### src/rtl/ram_bist_sequencer_if.sv
// RAM controller request/acknowledge bus between the BIST sequencer and the RAM.
interface ram_bist_sequencer_if #(
  parameter int ADDR_W = 16,
  parameter int DATA_W = 16
);
  logic              mem_req;
  logic              mem_we;
  logic              mem_bank;
  logic [ADDR_W-1:0] mem_addr;
  logic [DATA_W-1:0] mem_wdata;
  logic [DATA_W-1:0] mem_rdata;
  logic              mem_ack;

  modport master (
    output mem_req, mem_we, mem_bank, mem_addr, mem_wdata,
    input  mem_rdata, mem_ack
  );

  modport slave (
    input  mem_req, mem_we, mem_bank, mem_addr, mem_wdata,
    output mem_rdata, mem_ack
  );
endinterface

### src/rtl/ram_bist_sequencer.sv
// Two-bank RAM self-test sequencer: FILL bank0, VERIFY bank0, COPY bank0+OFFSET
// into bank1, VERIFY bank1. Counts mismatches, captures the first failing
// {bank,addr} and aborts with a timeout if the controller stops acknowledging.
//
// state | meaning
// ------+-----------------------------------------------------------
// IDLE  | waiting for start
// FILL  | write seed+idx to bank0
// VER1  | read bank0, compare with seed+idx
// CP_RD | read bank0, keep rdata+OFFSET
// CP_WR | write kept value to bank1
// VER2  | read bank1, compare with seed+idx+OFFSET
// DONE  | one cycle; next edge pulses done, drops busy, sets pass
module ram_bist_sequencer #(
  parameter int ADDR_W    = 16,
  parameter int DATA_W    = 16,
  parameter int BURST_LEN = 10,
  parameter int OFFSET    = -1,
  parameter int TIMEOUT   = 255,
  parameter int ERR_W     = 8
) (
  input  logic                 clk,
  input  logic                 rst,
  input  logic                 start,
  input  logic [ADDR_W-1:0]    base_addr,
  input  logic [DATA_W-1:0]    seed,
  ram_bist_sequencer_if.master mem,
  output logic                 busy,
  output logic                 done,
  output logic                 pass,
  output logic                 timeout,
  output logic [ERR_W-1:0]     err_cnt,
  output logic [ADDR_W:0]      fail_addr,
  output logic [3:0]           phase
);

  localparam logic [2:0] S_IDLE  = 3'd0;
  localparam logic [2:0] S_FILL  = 3'd1;
  localparam logic [2:0] S_VER1  = 3'd2;
  localparam logic [2:0] S_CP_RD = 3'd3;
  localparam logic [2:0] S_CP_WR = 3'd4;
  localparam logic [2:0] S_VER2  = 3'd5;
  localparam logic [2:0] S_DONE  = 3'd6;

  localparam int               TMR_W    = (TIMEOUT < 2) ? 1 : $clog2(TIMEOUT + 1);
  localparam logic [TMR_W-1:0] TMR_LOAD = TMR_W'(TIMEOUT - 1);
  localparam logic [ADDR_W-1:0] IDX_LAST = ADDR_W'(BURST_LEN - 1);
  localparam logic [DATA_W-1:0] OFF_V    = DATA_W'(OFFSET);
  localparam logic [ERR_W-1:0]  ERR_MAX  = '1;

  logic [2:0]        state;
  logic [ADDR_W-1:0] idx;
  logic [ADDR_W-1:0] base_q;
  logic [DATA_W-1:0] seed_q;
  logic [DATA_W-1:0] cp_data;
  logic [TMR_W-1:0]  tmr;
  logic              req_q;
  logic              we_q;
  logic              bank_q;
  logic [ADDR_W-1:0] addr_q;
  logic [DATA_W-1:0] wdata_q;

  logic [ADDR_W-1:0] cur_addr;
  logic [DATA_W-1:0] exp_data;
  logic [DATA_W-1:0] chk_data;
  logic              iss_we;
  logic              iss_bank;
  logic [DATA_W-1:0] iss_wdata;
  logic [2:0]        next_phase;
  logic              acked;
  logic              mismatch;
  logic              is_last;

  assign mem.mem_req   = req_q;
  assign mem.mem_we    = we_q;
  assign mem.mem_bank  = bank_q;
  assign mem.mem_addr  = addr_q;
  assign mem.mem_wdata = wdata_q;
  assign phase         = {1'b0, state};

  assign cur_addr = base_q + idx;
  assign exp_data = seed_q + DATA_W'(idx);
  assign chk_data = (state == S_VER2) ? exp_data + OFF_V : exp_data;
  assign acked    = req_q && mem.mem_ack;
  assign is_last  = (idx == IDX_LAST);
  assign mismatch = acked && ((state == S_VER1) || (state == S_VER2)) &&
                    (mem.mem_rdata != chk_data);

  // Access attributes for the state's next request and the phase that follows it.
  always_comb begin
    iss_we     = 1'b0;
    iss_bank   = 1'b0;
    iss_wdata  = '0;
    next_phase = S_IDLE;
    case (state)
      S_FILL: begin
        iss_we     = 1'b1;
        iss_wdata  = exp_data;
        next_phase = S_VER1;
      end
      S_VER1:  next_phase = S_CP_RD;
      S_CP_RD: next_phase = S_CP_WR;
      S_CP_WR: begin
        iss_we     = 1'b1;
        iss_bank   = 1'b1;
        iss_wdata  = cp_data;
        next_phase = S_VER2;
      end
      S_VER2: begin
        iss_bank   = 1'b1;
        next_phase = S_DONE;
      end
      default: next_phase = S_IDLE;
    endcase
  end

  // Sequencer FSM, request handshake, per-request timer and result tracking.
  always_ff @(posedge clk) begin
    if (rst) begin
      state     <= S_IDLE;
      idx       <= '0;
      base_q    <= '0;
      seed_q    <= '0;
      cp_data   <= '0;
      tmr       <= '0;
      req_q     <= 1'b0;
      we_q      <= 1'b0;
      bank_q    <= 1'b0;
      addr_q    <= '0;
      wdata_q   <= '0;
      busy      <= 1'b0;
      done      <= 1'b0;
      pass      <= 1'b0;
      timeout   <= 1'b0;
      err_cnt   <= '0;
      fail_addr <= '0;
    end else begin
      done <= 1'b0;
      case (state)
        S_IDLE: begin
          if (start) begin
            base_q    <= base_addr;
            seed_q    <= seed;
            idx       <= '0;
            err_cnt   <= '0;
            timeout   <= 1'b0;
            pass      <= 1'b0;
            fail_addr <= '0;
            busy      <= 1'b1;
            state     <= S_FILL;
          end
        end
        S_DONE: begin
          done  <= 1'b1;
          busy  <= 1'b0;
          pass  <= (err_cnt == '0) && !timeout;
          state <= S_IDLE;
        end
        S_FILL, S_VER1, S_CP_RD, S_CP_WR, S_VER2: begin
          // req_q low here is always the idle gap after an ack or a state entry.
          if (!req_q) begin
            req_q   <= 1'b1;
            we_q    <= iss_we;
            bank_q  <= iss_bank;
            addr_q  <= cur_addr;
            wdata_q <= iss_wdata;
            tmr     <= TMR_LOAD;
          end else if (acked) begin
            req_q <= 1'b0;
            if (mismatch) begin
              if (err_cnt != ERR_MAX) err_cnt <= err_cnt + ERR_W'(1);
              if (err_cnt == '0) fail_addr <= {bank_q, addr_q};
            end
            if (state == S_CP_RD) begin
              cp_data <= mem.mem_rdata + OFF_V;
              state   <= S_CP_WR;
            end else if (is_last) begin
              idx   <= '0;
              state <= next_phase;
            end else begin
              idx <= idx + ADDR_W'(1);
              if (state == S_CP_WR) state <= S_CP_RD;
            end
          end else if (tmr == '0) begin
            req_q   <= 1'b0;
            timeout <= 1'b1;
            state   <= S_DONE;
          end else begin
            tmr <= tmr - TMR_W'(1);
          end
        end
        default: state <= S_IDLE;
      endcase
    end
  end

endmodule
### src/flat_wrapper.sv
// flat-port wrapper written by rule: the top's interface ports become plain ports
module ram_bist_sequencer_flat 
#(
  parameter int ADDR_W    = 16,
  parameter int DATA_W    = 16,
  parameter int BURST_LEN = 10,
  parameter int OFFSET    = -1,
  parameter int TIMEOUT   = 255,
  parameter int ERR_W     = 8
)
  (clk, rst, start, base_addr, seed, busy, done, pass, timeout, err_cnt, fail_addr, phase, mem_mem_req, mem_mem_we, mem_mem_bank, mem_mem_addr, mem_mem_wdata, mem_mem_rdata, mem_mem_ack);
  ram_bist_sequencer_if #(.ADDR_W(ADDR_W), .DATA_W(DATA_W)) mem_i ();
  input  logic clk;
  input  logic rst;
  input  logic start;
  input  logic [ADDR_W-1:0] base_addr;
  input  logic [DATA_W-1:0] seed;
  output logic busy;
  output logic done;
  output logic pass;
  output logic timeout;
  output logic [ERR_W-1:0] err_cnt;
  output logic [ADDR_W:0] fail_addr;
  output logic [3:0] phase;
  output wire logic [$bits(mem_i.mem_req)-1:0] mem_mem_req;
  output wire logic [$bits(mem_i.mem_we)-1:0] mem_mem_we;
  output wire logic [$bits(mem_i.mem_bank)-1:0] mem_mem_bank;
  output wire logic [$bits(mem_i.mem_addr)-1:0] mem_mem_addr;
  output wire logic [$bits(mem_i.mem_wdata)-1:0] mem_mem_wdata;
  input wire logic [$bits(mem_i.mem_rdata)-1:0] mem_mem_rdata;
  input wire logic [$bits(mem_i.mem_ack)-1:0] mem_mem_ack;
  assign mem_mem_req = mem_i.mem_req;
  assign mem_mem_we = mem_i.mem_we;
  assign mem_mem_bank = mem_i.mem_bank;
  assign mem_mem_addr = mem_i.mem_addr;
  assign mem_mem_wdata = mem_i.mem_wdata;
  assign mem_i.mem_rdata = mem_mem_rdata;
  assign mem_i.mem_ack = mem_mem_ack;
  ram_bist_sequencer #(.ADDR_W(ADDR_W), .DATA_W(DATA_W), .BURST_LEN(BURST_LEN), .OFFSET(OFFSET), .TIMEOUT(TIMEOUT), .ERR_W(ERR_W)) u_core (.clk(clk), .rst(rst), .start(start), .base_addr(base_addr), .seed(seed), .mem(mem_i), .busy(busy), .done(done), .pass(pass), .timeout(timeout), .err_cnt(err_cnt), .fail_addr(fail_addr), .phase(phase));
endmodule
### config.mk
export PLATFORM = asap7
export DESIGN_NAME = ram_bist_sequencer_flat
export DESIGN_NICKNAME = d
export VERILOG_FILES = /design/src/rtl/ram_bist_sequencer_if.sv /design/src/rtl/ram_bist_sequencer.sv /design/src/flat_wrapper.sv
export SDC_FILE = /design/constraint.sdc
export NUM_CORES = 1
export LEC_CHECK = 0
export ABC_AREA = 1
export BUFFER_PORTS_ARGS = -buffer_cell BUFx3_ASAP7_75t_R
export CAP_MARGIN = 20
export CORE_MARGIN = 1
export CORE_UTILIZATION = 46
export CORNER = WC
export CTS_CLUSTER_SIZE = 10
export DETAILED_ROUTE_END_ITERATION = 7
export PLACE_DENSITY_LB_ADDON = 0.05
export SYNTH_ARGS = -nofsm -noshare
export SYNTH_HDL_FRONTEND = slang
export SYNTH_SLANG_ARGS = --single-unit
### constraint.sdc
# times in ps, capacitances in fF
create_clock -name clk -period 1070 [get_ports clk]
set_input_delay 0 -clock clk [delete_from_list [all_inputs] [get_ports clk]]
set_output_delay 0 -clock clk [all_outputs]
set_load 5 [all_outputs]
==> results of run 1 <==
==> per-stage QoR <==
stage	util, %	instance area, µm²	hold slack [ps]	instances
after floorplan	-	147	10.3	1251
after global placement	48.7	155	37.2	1422
after detailed placement	48.7	155	37.6	1422
after CTS	54.9	175	0.0560	1644
after global routing	54.9	175	0.768	1646
final	54.9	175	4.19	1646
==> cell families (layout without fill, tap and decap cells) <==
logic type	after synthesis	count (layout)	share of synthesized area, %
and+or+nand+nor	393	393	25.3
AOI/OAI and AO/OA	359	359	28.0
adders and majority gates	8	8	0.959
other	1	1	0.0297
buffers and inverters	284	547	10.9
xor gates and xnor gates	67	67	7.30
DFF	139	139	27.5
==> flip-flops by register name, summed over array words and instances (netlist names), 3 cells and up <==
register              cells
u_core.idx               16
u_core.mem.mem_wdata     16
u_core.cp_data           16
u_core.fail_addr         17
u_core.tmr                8
u_core.base_q            16
u_core.err_cnt            8
u_core.seed_q            16
u_core.state              3
u_core.mem.mem_addr      16
==> power by group <==
group          switching, mW  internal (mW)
clock                 0.0568         0.0696
sequential            0.0218          0.168
combinational          0.208          0.145
total                  0.287          0.383
==> per-layer routing <==
layer  wire, µm  share of wire (%)
M2         1400                 45
M3         1460                 47
M4          171                5.5
M5           74                2.4
M6            0                  0
M7            0                  0
==> final timing paths <==
path / cells after the start / from / slack [ps] / endpoint
hold / removal: 7 / base_addr[13] / 4 / u_core.base_q[13]
setup reg to reg: 20 / u_core.seed_q[0] / 54 / u_core.fail_addr[9]
setup / recovery: 20 / u_core.seed_q[0] / 54 / u_core.fail_addr[9]
hold reg to reg: 1 / u_core.mem.mem_addr[3] / 80 / u_core.mem.mem_addr[3]
==> critical path, delay by kind of cell (launching register included) <==
kind / cells / cell delay (ps)
compound gates: 4 / 87
fa+ha+maj: 1 / 172
buf+inv: 4 / 189
flops: 1 / 118
simple gates: 11 / 409
==> cells in the mapped netlist, types with 2 or more instances <==
cell	count	area, µm²
AND2x2_ASAP7_75t_R	53	4.64
AO221x1_ASAP7_75t_R	3	0.437
NAND2x1_ASAP7_75t_R	142	12.4
OR4x1_ASAP7_75t_R	2	0.204
OA211x2_ASAP7_75t_R	27	3.15
FAx1_ASAP7_75t_R	5	1.02
NOR2x1_ASAP7_75t_R	103	9.01
BUFx6f_ASAP7_75t_R	5	0.729
AND3x1_ASAP7_75t_R	39	3.41
BUFx3_ASAP7_75t_R	10	0.875
NAND3x1_ASAP7_75t_R	14	2.25
NOR3x1_ASAP7_75t_R	10	1.60
AND4x1_ASAP7_75t_R	4	0.408
MAJx2_ASAP7_75t_R	3	0.394
AOI211x1_ASAP7_75t_R	5	0.875
AO21x1_ASAP7_75t_R	51	4.46
OA21x2_ASAP7_75t_R	76	7.76
INVx1_ASAP7_75t_R	190	8.31
BUFx2_ASAP7_75t_R	71	5.18
AOI21x1_ASAP7_75t_R	93	10.8
INVx2_ASAP7_75t_R	2	0.117
AOI22x1_ASAP7_75t_R	4	0.583
XNOR2x2_ASAP7_75t_R	18	2.89
DFFHQNx1_ASAP7_75t_R	139	40.5
NOR2x2_ASAP7_75t_R	6	0.875
XOR2x2_ASAP7_75t_R	48	7.70
AOI221x1_ASAP7_75t_R	16	3.27
BUFx4f_ASAP7_75t_R	2	0.233
AND5x1_ASAP7_75t_R	3	0.350
OAI21x1_ASAP7_75t_R	81	9.45
OR3x1_ASAP7_75t_R	10	0.875
NAND2x2_ASAP7_75t_R	3	0.437
==> cell type report <==
type	instances	area (µm²)	share of cell area (%)
flip-flops and latches	139	40.5	23.2
clock buffers	21	4.20	2.40
clock inverters	11	1.79	1.02
inverters	193	8.56	4.89
well taps	132	3.85	2.20
multi-input cells	827	90.8	51.9
repair buffers	322	25.2	14.4
tie cells	1	0.0437	0.0250
==> repair_timing <==
item                                   4_1_cts  5_1_grt
resized for setup                            0        0
endpoints found under the hold margin       64        2
hold buffers                               190        2
==> results.py, run 1 <==
metrics = {
    "global_route": {
        "grtUsagem4_pct": 2.12,
        "grt_use_m2_pct": 24.4,
        "layer_with_the_highest_usage_after_global_routing": "M2",
        "grt_pass1_vias": 10200,
        "use_m3_pct": 19.0,
        "global_routing_usage_summed_across_all_routing_layers_pct": 9.79,
        "grt_first_pass_wirelength_um": 4960,
        "remaining_global_route_overflow": 0,
        "grt_start_max_net_pins": 38,
    },
    "die": {
        "chipHeight_um": 19.9,
        "rows": 66,
        "starting_density_pct": 46.3,
        "ios": 120,
        "die_area_um2": 396,
        "fp.dieW_um": 19.9,
        "core_region_area_um2": 319,
    },
    "pwr": {
        "power_density_nw_per_um2": 3840,
        "design_power_total_mw": 0.671,
        "worst_voltage_drop_across_the_vdd_grid_mv": 1.68,
        "p_leak_nw": 2250,
    },
    "clock_tree": {
        "cts_post_setup_buffers_inserted": 0,
        "cts_tree": "done",
        "cts_num_sinks": 139,
        "cts_inserted_buffers": 17,
        "cts-htree-levels": 4,
        "cts_buffer_depth": 2,
        "clk_root_buffer_cell": "BUFx4_ASAP7_75t_R",
        "clk_latency_ps": 128,
        "clk_pin_slew_worst_paths_ps": 26,
    },
    "critical_path": {
        "crit_type": "reg2reg",
        "timing.critical_path.from_type": "flop",
        "crit_path_end_kind": "flop",
        "crit_required_ps": 1165,
        "worst_path_most_repeated_cell": "NAND2x1_ASAP7_75t_R",
        "crit_slowest_cell": "FAx1_ASAP7_75t_R",
        "timing.critical_path.fanout_max": 17,
        "worst_ep_arrival_time_ps": 1111,
        "worstPathCellList": "NOR2x2 -> FAx1 -> INVx1 -> NOR3x1 -> NAND2x1 -> NOR2x1 -> NAND2x1 -> NOR2x1 -> NAND3x1 -> NOR2x1 -> NAND2x1 -> INVx1 -> OAI21x1 -> NAND2x1 -> INVx1 -> OAI21x1 -> AOI21x1 -> BUFx2 -> NAND2x1 -> AOI21x1",
        "worst_path_largest_cell_delay_ps": 172,
    },
    "synthesis": {
        "avgSynthCellArea_um2": 0.118,
        "post_synth_num_cell_types": 45,
        "post_synth_instance_area_um2": 147,
        "asyncSetResetFlopFracSynth_pct": 0,
        "sequential_share_of_the_synthesized_area_pct": 27.5,
        "ys_dominant_reg_cell": "DFFHQNx1_ASAP7_75t_R",
        "synthCells": 1251,
        "synthesis.nets": 1308,
        "ys.warnings.count": 1,
        "yosys_register_bits": 139,
    },
    "flow_run": {
        "maxCapViolCount": 0,
    },
    "timing": {
        "max_slew.worst_pin.slew_ps": 264,
        "max-slew-margin-rel_pct": 17.4,
        "final_period_minus_worst_setup_slack_ps": 1016,
        "finalCritPeriodShare_pct": 94.9,
        "finalSetupViolCount": 0,
        "clock_skew_ps": 10.7,
        "setup_ws_ps": 54.1,
        "finalSetupTns_ps": 0,
        "hold_viol": 0,
        "timing_max_transition_violations_final": 0,
        "rsz_0062_raised_after_global_routing": "false",
        "achievable-frequency_ghz": 0.984,
    },
    "routing": {
        "drtIter0Drc": 166,
        "avgRoutedWirePerCell_um": 1.88,
        "drt.antenna.violating_nets": 0,
        "drc": 0,
        "dr_total_vias": 10900,
        "drtPass1Iterations": 4,
        "final_routed_wirelength_um": 3100,
        "route.detailed.vias_per_inst": 6.61,
    },
    "placed_design": {
        "place_congestion": 0.562,
        "place.port_buffers": 118,
        "place_hpwl_um": 2310,
        "dpl_worst_slack_ps": 64.0,
    },
    "cells_and_area": {
        "share_of_cells_above_drive_strength_1_pct": 39.5,
        "area_growth_pct": 18.7,
        "fillCellCount": 1854,
        "num_antenna_cells": 0,
        "final_common_cell": "BUFx2_ASAP7_75t_R",
        "nNetsFinal": 1558,
        "most-common-layout-cells": "BUFx2_ASAP7_75t_R (203), INVx1_ASAP7_75t_R (187), NAND2x1_ASAP7_75t_R (142)",
    },
    "status": {
        "outcome": "complete, no violations",
    },
    "hold_path": {
        "worstHoldPathType": "in2reg",
    },
}
Note: power is estimated with default switching activity, not from simulation.
==> run 2: changes to the inputs <==
--- a/config.mk
+++ b/config.mk
@@ -13,7 +13,9 @@
 export CORNER = WC
 export CTS_CLUSTER_SIZE = 10
 export DETAILED_ROUTE_END_ITERATION = 7
+export MAX_ROUTING_LAYER = M5
 export PLACE_DENSITY_LB_ADDON = 0.05
+export SLEW_MARGIN = 40
 export SYNTH_ARGS = -nofsm -noshare
 export SYNTH_HDL_FRONTEND = slang
 export SYNTH_SLANG_ARGS = --single-unit
==> results.py, run 2 (synthesis results as in run 1) <==
metrics = {
    "timing": {
        "clock_skew_ps": 9.21,
        "timing_max_transition_violations_final": 0,
        "max-slew-margin-rel_pct": 44.1,
        "max_slew.worst_pin.slew_ps": 179,
        "rsz_0062_raised_after_global_routing": "false",
        "hold_viol": 0,
        "finalSetupViolCount": 0,
        "finalCritPeriodShare_pct": 91.0,
        "achievable-frequency_ghz": 1.03,
        "finalSetupTns_ps": 0,
        "final_period_minus_worst_setup_slack_ps": 974,
    },
    "critical_path": {
        "crit_slowest_cell": "FAx1_ASAP7_75t_R",
        "timing.critical_path.fanout_max": 17,
        "timing.critical_path.max_delay_family": "simple AND/OR/NAND/NOR gates",
        "crit_path_end_kind": "flop",
        "crit_type": "reg2reg",
        "worstPathBufferInverterCount": 5,
        "worst_ep_arrival_time_ps": 1070,
        "worst_path_largest_cell_delay_ps": 134,
        "crit_required_ps": 1166,
        "worst_path_most_repeated_cell": "NAND2x1_ASAP7_75t_R",
        "timing.critical_path.from_type": "flop",
        "worstPathCellList": "NOR2x2 -> FAx1 -> BUFx2 -> INVx1 -> NOR3x1 -> NAND2x1 -> NOR2x1 -> NAND2x1 -> NOR2x1 -> NAND3x1 -> NOR2x1 -> NAND2x1 -> INVx1 -> OAI21x1 -> NAND2x1 -> INVx1 -> OAI21x1 -> AOI21x1 -> BUFx2 -> NAND2x1 -> AOI21x1",
    },
    "cells_and_area": {
        "final_common_cell": "BUFx2_ASAP7_75t_R",
        "num_antenna_cells": 0,
        "seqCellArea_um2": 40.5,
        "registers.top_by_ff_count": "u_core.fail_addr",
        "nNetsFinal": 1563,
        "finalCoreUtilization_pct": 55.5,
        "share_of_cells_above_drive_strength_1_pct": 39.7,
        "max_reg_flops": 17,
        "most-common-layout-cells": "BUFx2_ASAP7_75t_R (202), INVx1_ASAP7_75t_R (186), NAND2x1_ASAP7_75t_R (142)",
        "fillCellCount": 1825,
        "area_growth_pct": 19.8,
        "multi_input_logic_area_um2": 90.8,
    },
    "routing": {
        "dr_total_vias": 10800,
        "drt.antenna.violating_nets": 0,
        "drtPass1Iterations": 3,
        "avgRoutedWirePerCell_um": 1.89,
        "drc": 0,
        "drtIter0Drc": 183,
        "final_routed_wirelength_um": 3110,
        "route.detailed.vias_per_inst": 6.57,
    },
    "pwr": {
        "p_leak_nw": 2290,
        "design_power_total_mw": 0.697,
        "power_density_nw_per_um2": 3940,
        "worst_voltage_drop_across_the_vdd_grid_mv": 1.58,
    },
    "die": {
        "rows": 66,
        "ios": 120,
        "fp.dieW_um": 19.9,
        "starting_density_pct": 46.3,
        "core_region_area_um2": 319,
        "die_area_um2": 396,
        "chipHeight_um": 19.9,
    },
    "placed_design": {
        "place_congestion": 0.603,
        "place_hpwl_um": 2290,
        "place.port_buffers": 118,
    },
    "clock_tree": {
        "cts_inserted_buffers": 17,
        "cts_buffer_depth": 2,
        "cts_tree": "done",
        "cts_post_setup_buffers_inserted": 0,
        "clk_latency_ps": 126,
        "cts-htree-levels": 4,
        "cts_resized": 0,
        "cts_num_sinks": 139,
        "clk_root_buffer_cell": "BUFx4_ASAP7_75t_R",
        "clk_pin_slew_worst_paths_ps": 24,
    },
    "global_route": {
        "grt_first_pass_wirelength_um": 4950,
        "grt_start_max_net_pins": 38,
        "global_routing_usage_summed_across_all_routing_layers_pct": 12.8,
        "grt_pass1_vias": 10200,
        "remaining_global_route_overflow": 0,
    },
    "flow_run": {
        "maxCapViolCount": 0,
    },
    "hold_path": {
        "worstHoldPathType": "in2reg",
    },
    "status": {
        "outcome": "complete, no violations",
    },
}
==> run 2: worst paths after layout <==
path / from / end / slack, ps / cells past startpoint
max: u_core.seed_q[0] / u_core.fail_addr[13] / 96 / 21
min: mem_mem_rdata[0] / u_core.cp_data[1] / 5 / 5
max reg2reg: u_core.seed_q[0] / u_core.fail_addr[13] / 96 / 21
min reg2reg: u_core.mem.mem_addr[1] / u_core.mem.mem_addr[1] / 79 / 1
==> run 2: layout make-up <==
| cell class | count | share of cell area (%) |
|---|---|---|
| Sequential cell | 139 | 22.9 |
| Clock inverter | 6 | 0.710 |
| Clock buffer | 25 | 3.23 |
| Inverter | 193 | 4.86 |
| Timing Repair Buffer | 327 | 14.7 |
| Multi-Input combinational cell | 827 | 51.4 |
| Tap cell | 132 | 2.18 |
| Tie cell | 1 | 0.0248 |
==> run 2: repair_timing <==
| action | 4_1_cts | 5_1_grt |
|---|---|---|
| setup endpoints to repair | 0 | 0 |
| hold buffers | 190 | 1 |
| hold endpoints to repair | 64 | 1 |
==> run 2: tightest hold or removal path, stage by stage <==
cell	delay [ps]
BUFx2_ASAP7_75t_R	19
BUFx3_ASAP7_75t_R	25
AND2x2_ASAP7_75t_R	28
OR3x1_ASAP7_75t_R	21
OA211x2_ASAP7_75t_R	32
==> run 2: per-stage QoR <==
stage          instances  instance area [µm²]  worst slack, ps  hold WS, ps
6_report            1650                  177             96.4         5.16
5_1_grt             1650                  177             40.5         2.02
4_1_cts             1645                  176             87.9        0.921
3_5_place_dp        1424                  155             95.4         37.7
3_3_place_gp        1422                  155             80.7         37.3
2_1_floorplan       1251                  147              132         10.3
==> run 2: power breakdown <==
group	internal (mW)	total (mW)	switching (mW)
registers	0.168	0.190	0.0216
logic	0.149	0.361	0.210
clock network	0.0919	0.146	0.0541
total	0.409	0.697	0.285
==> run 2: routing by layer <==
layer / global-route usage (%) / routed length (µm) / up-vias
M1: - / - / 4513
M2: 24.0 / 1390 / 5901
M3: 19.4 / 1470 / 346
M4: 1.93 / 165 / 79
M5: 2.34 / 83 / 0
M6: - / 0 / 0
M7: - / 0 / -
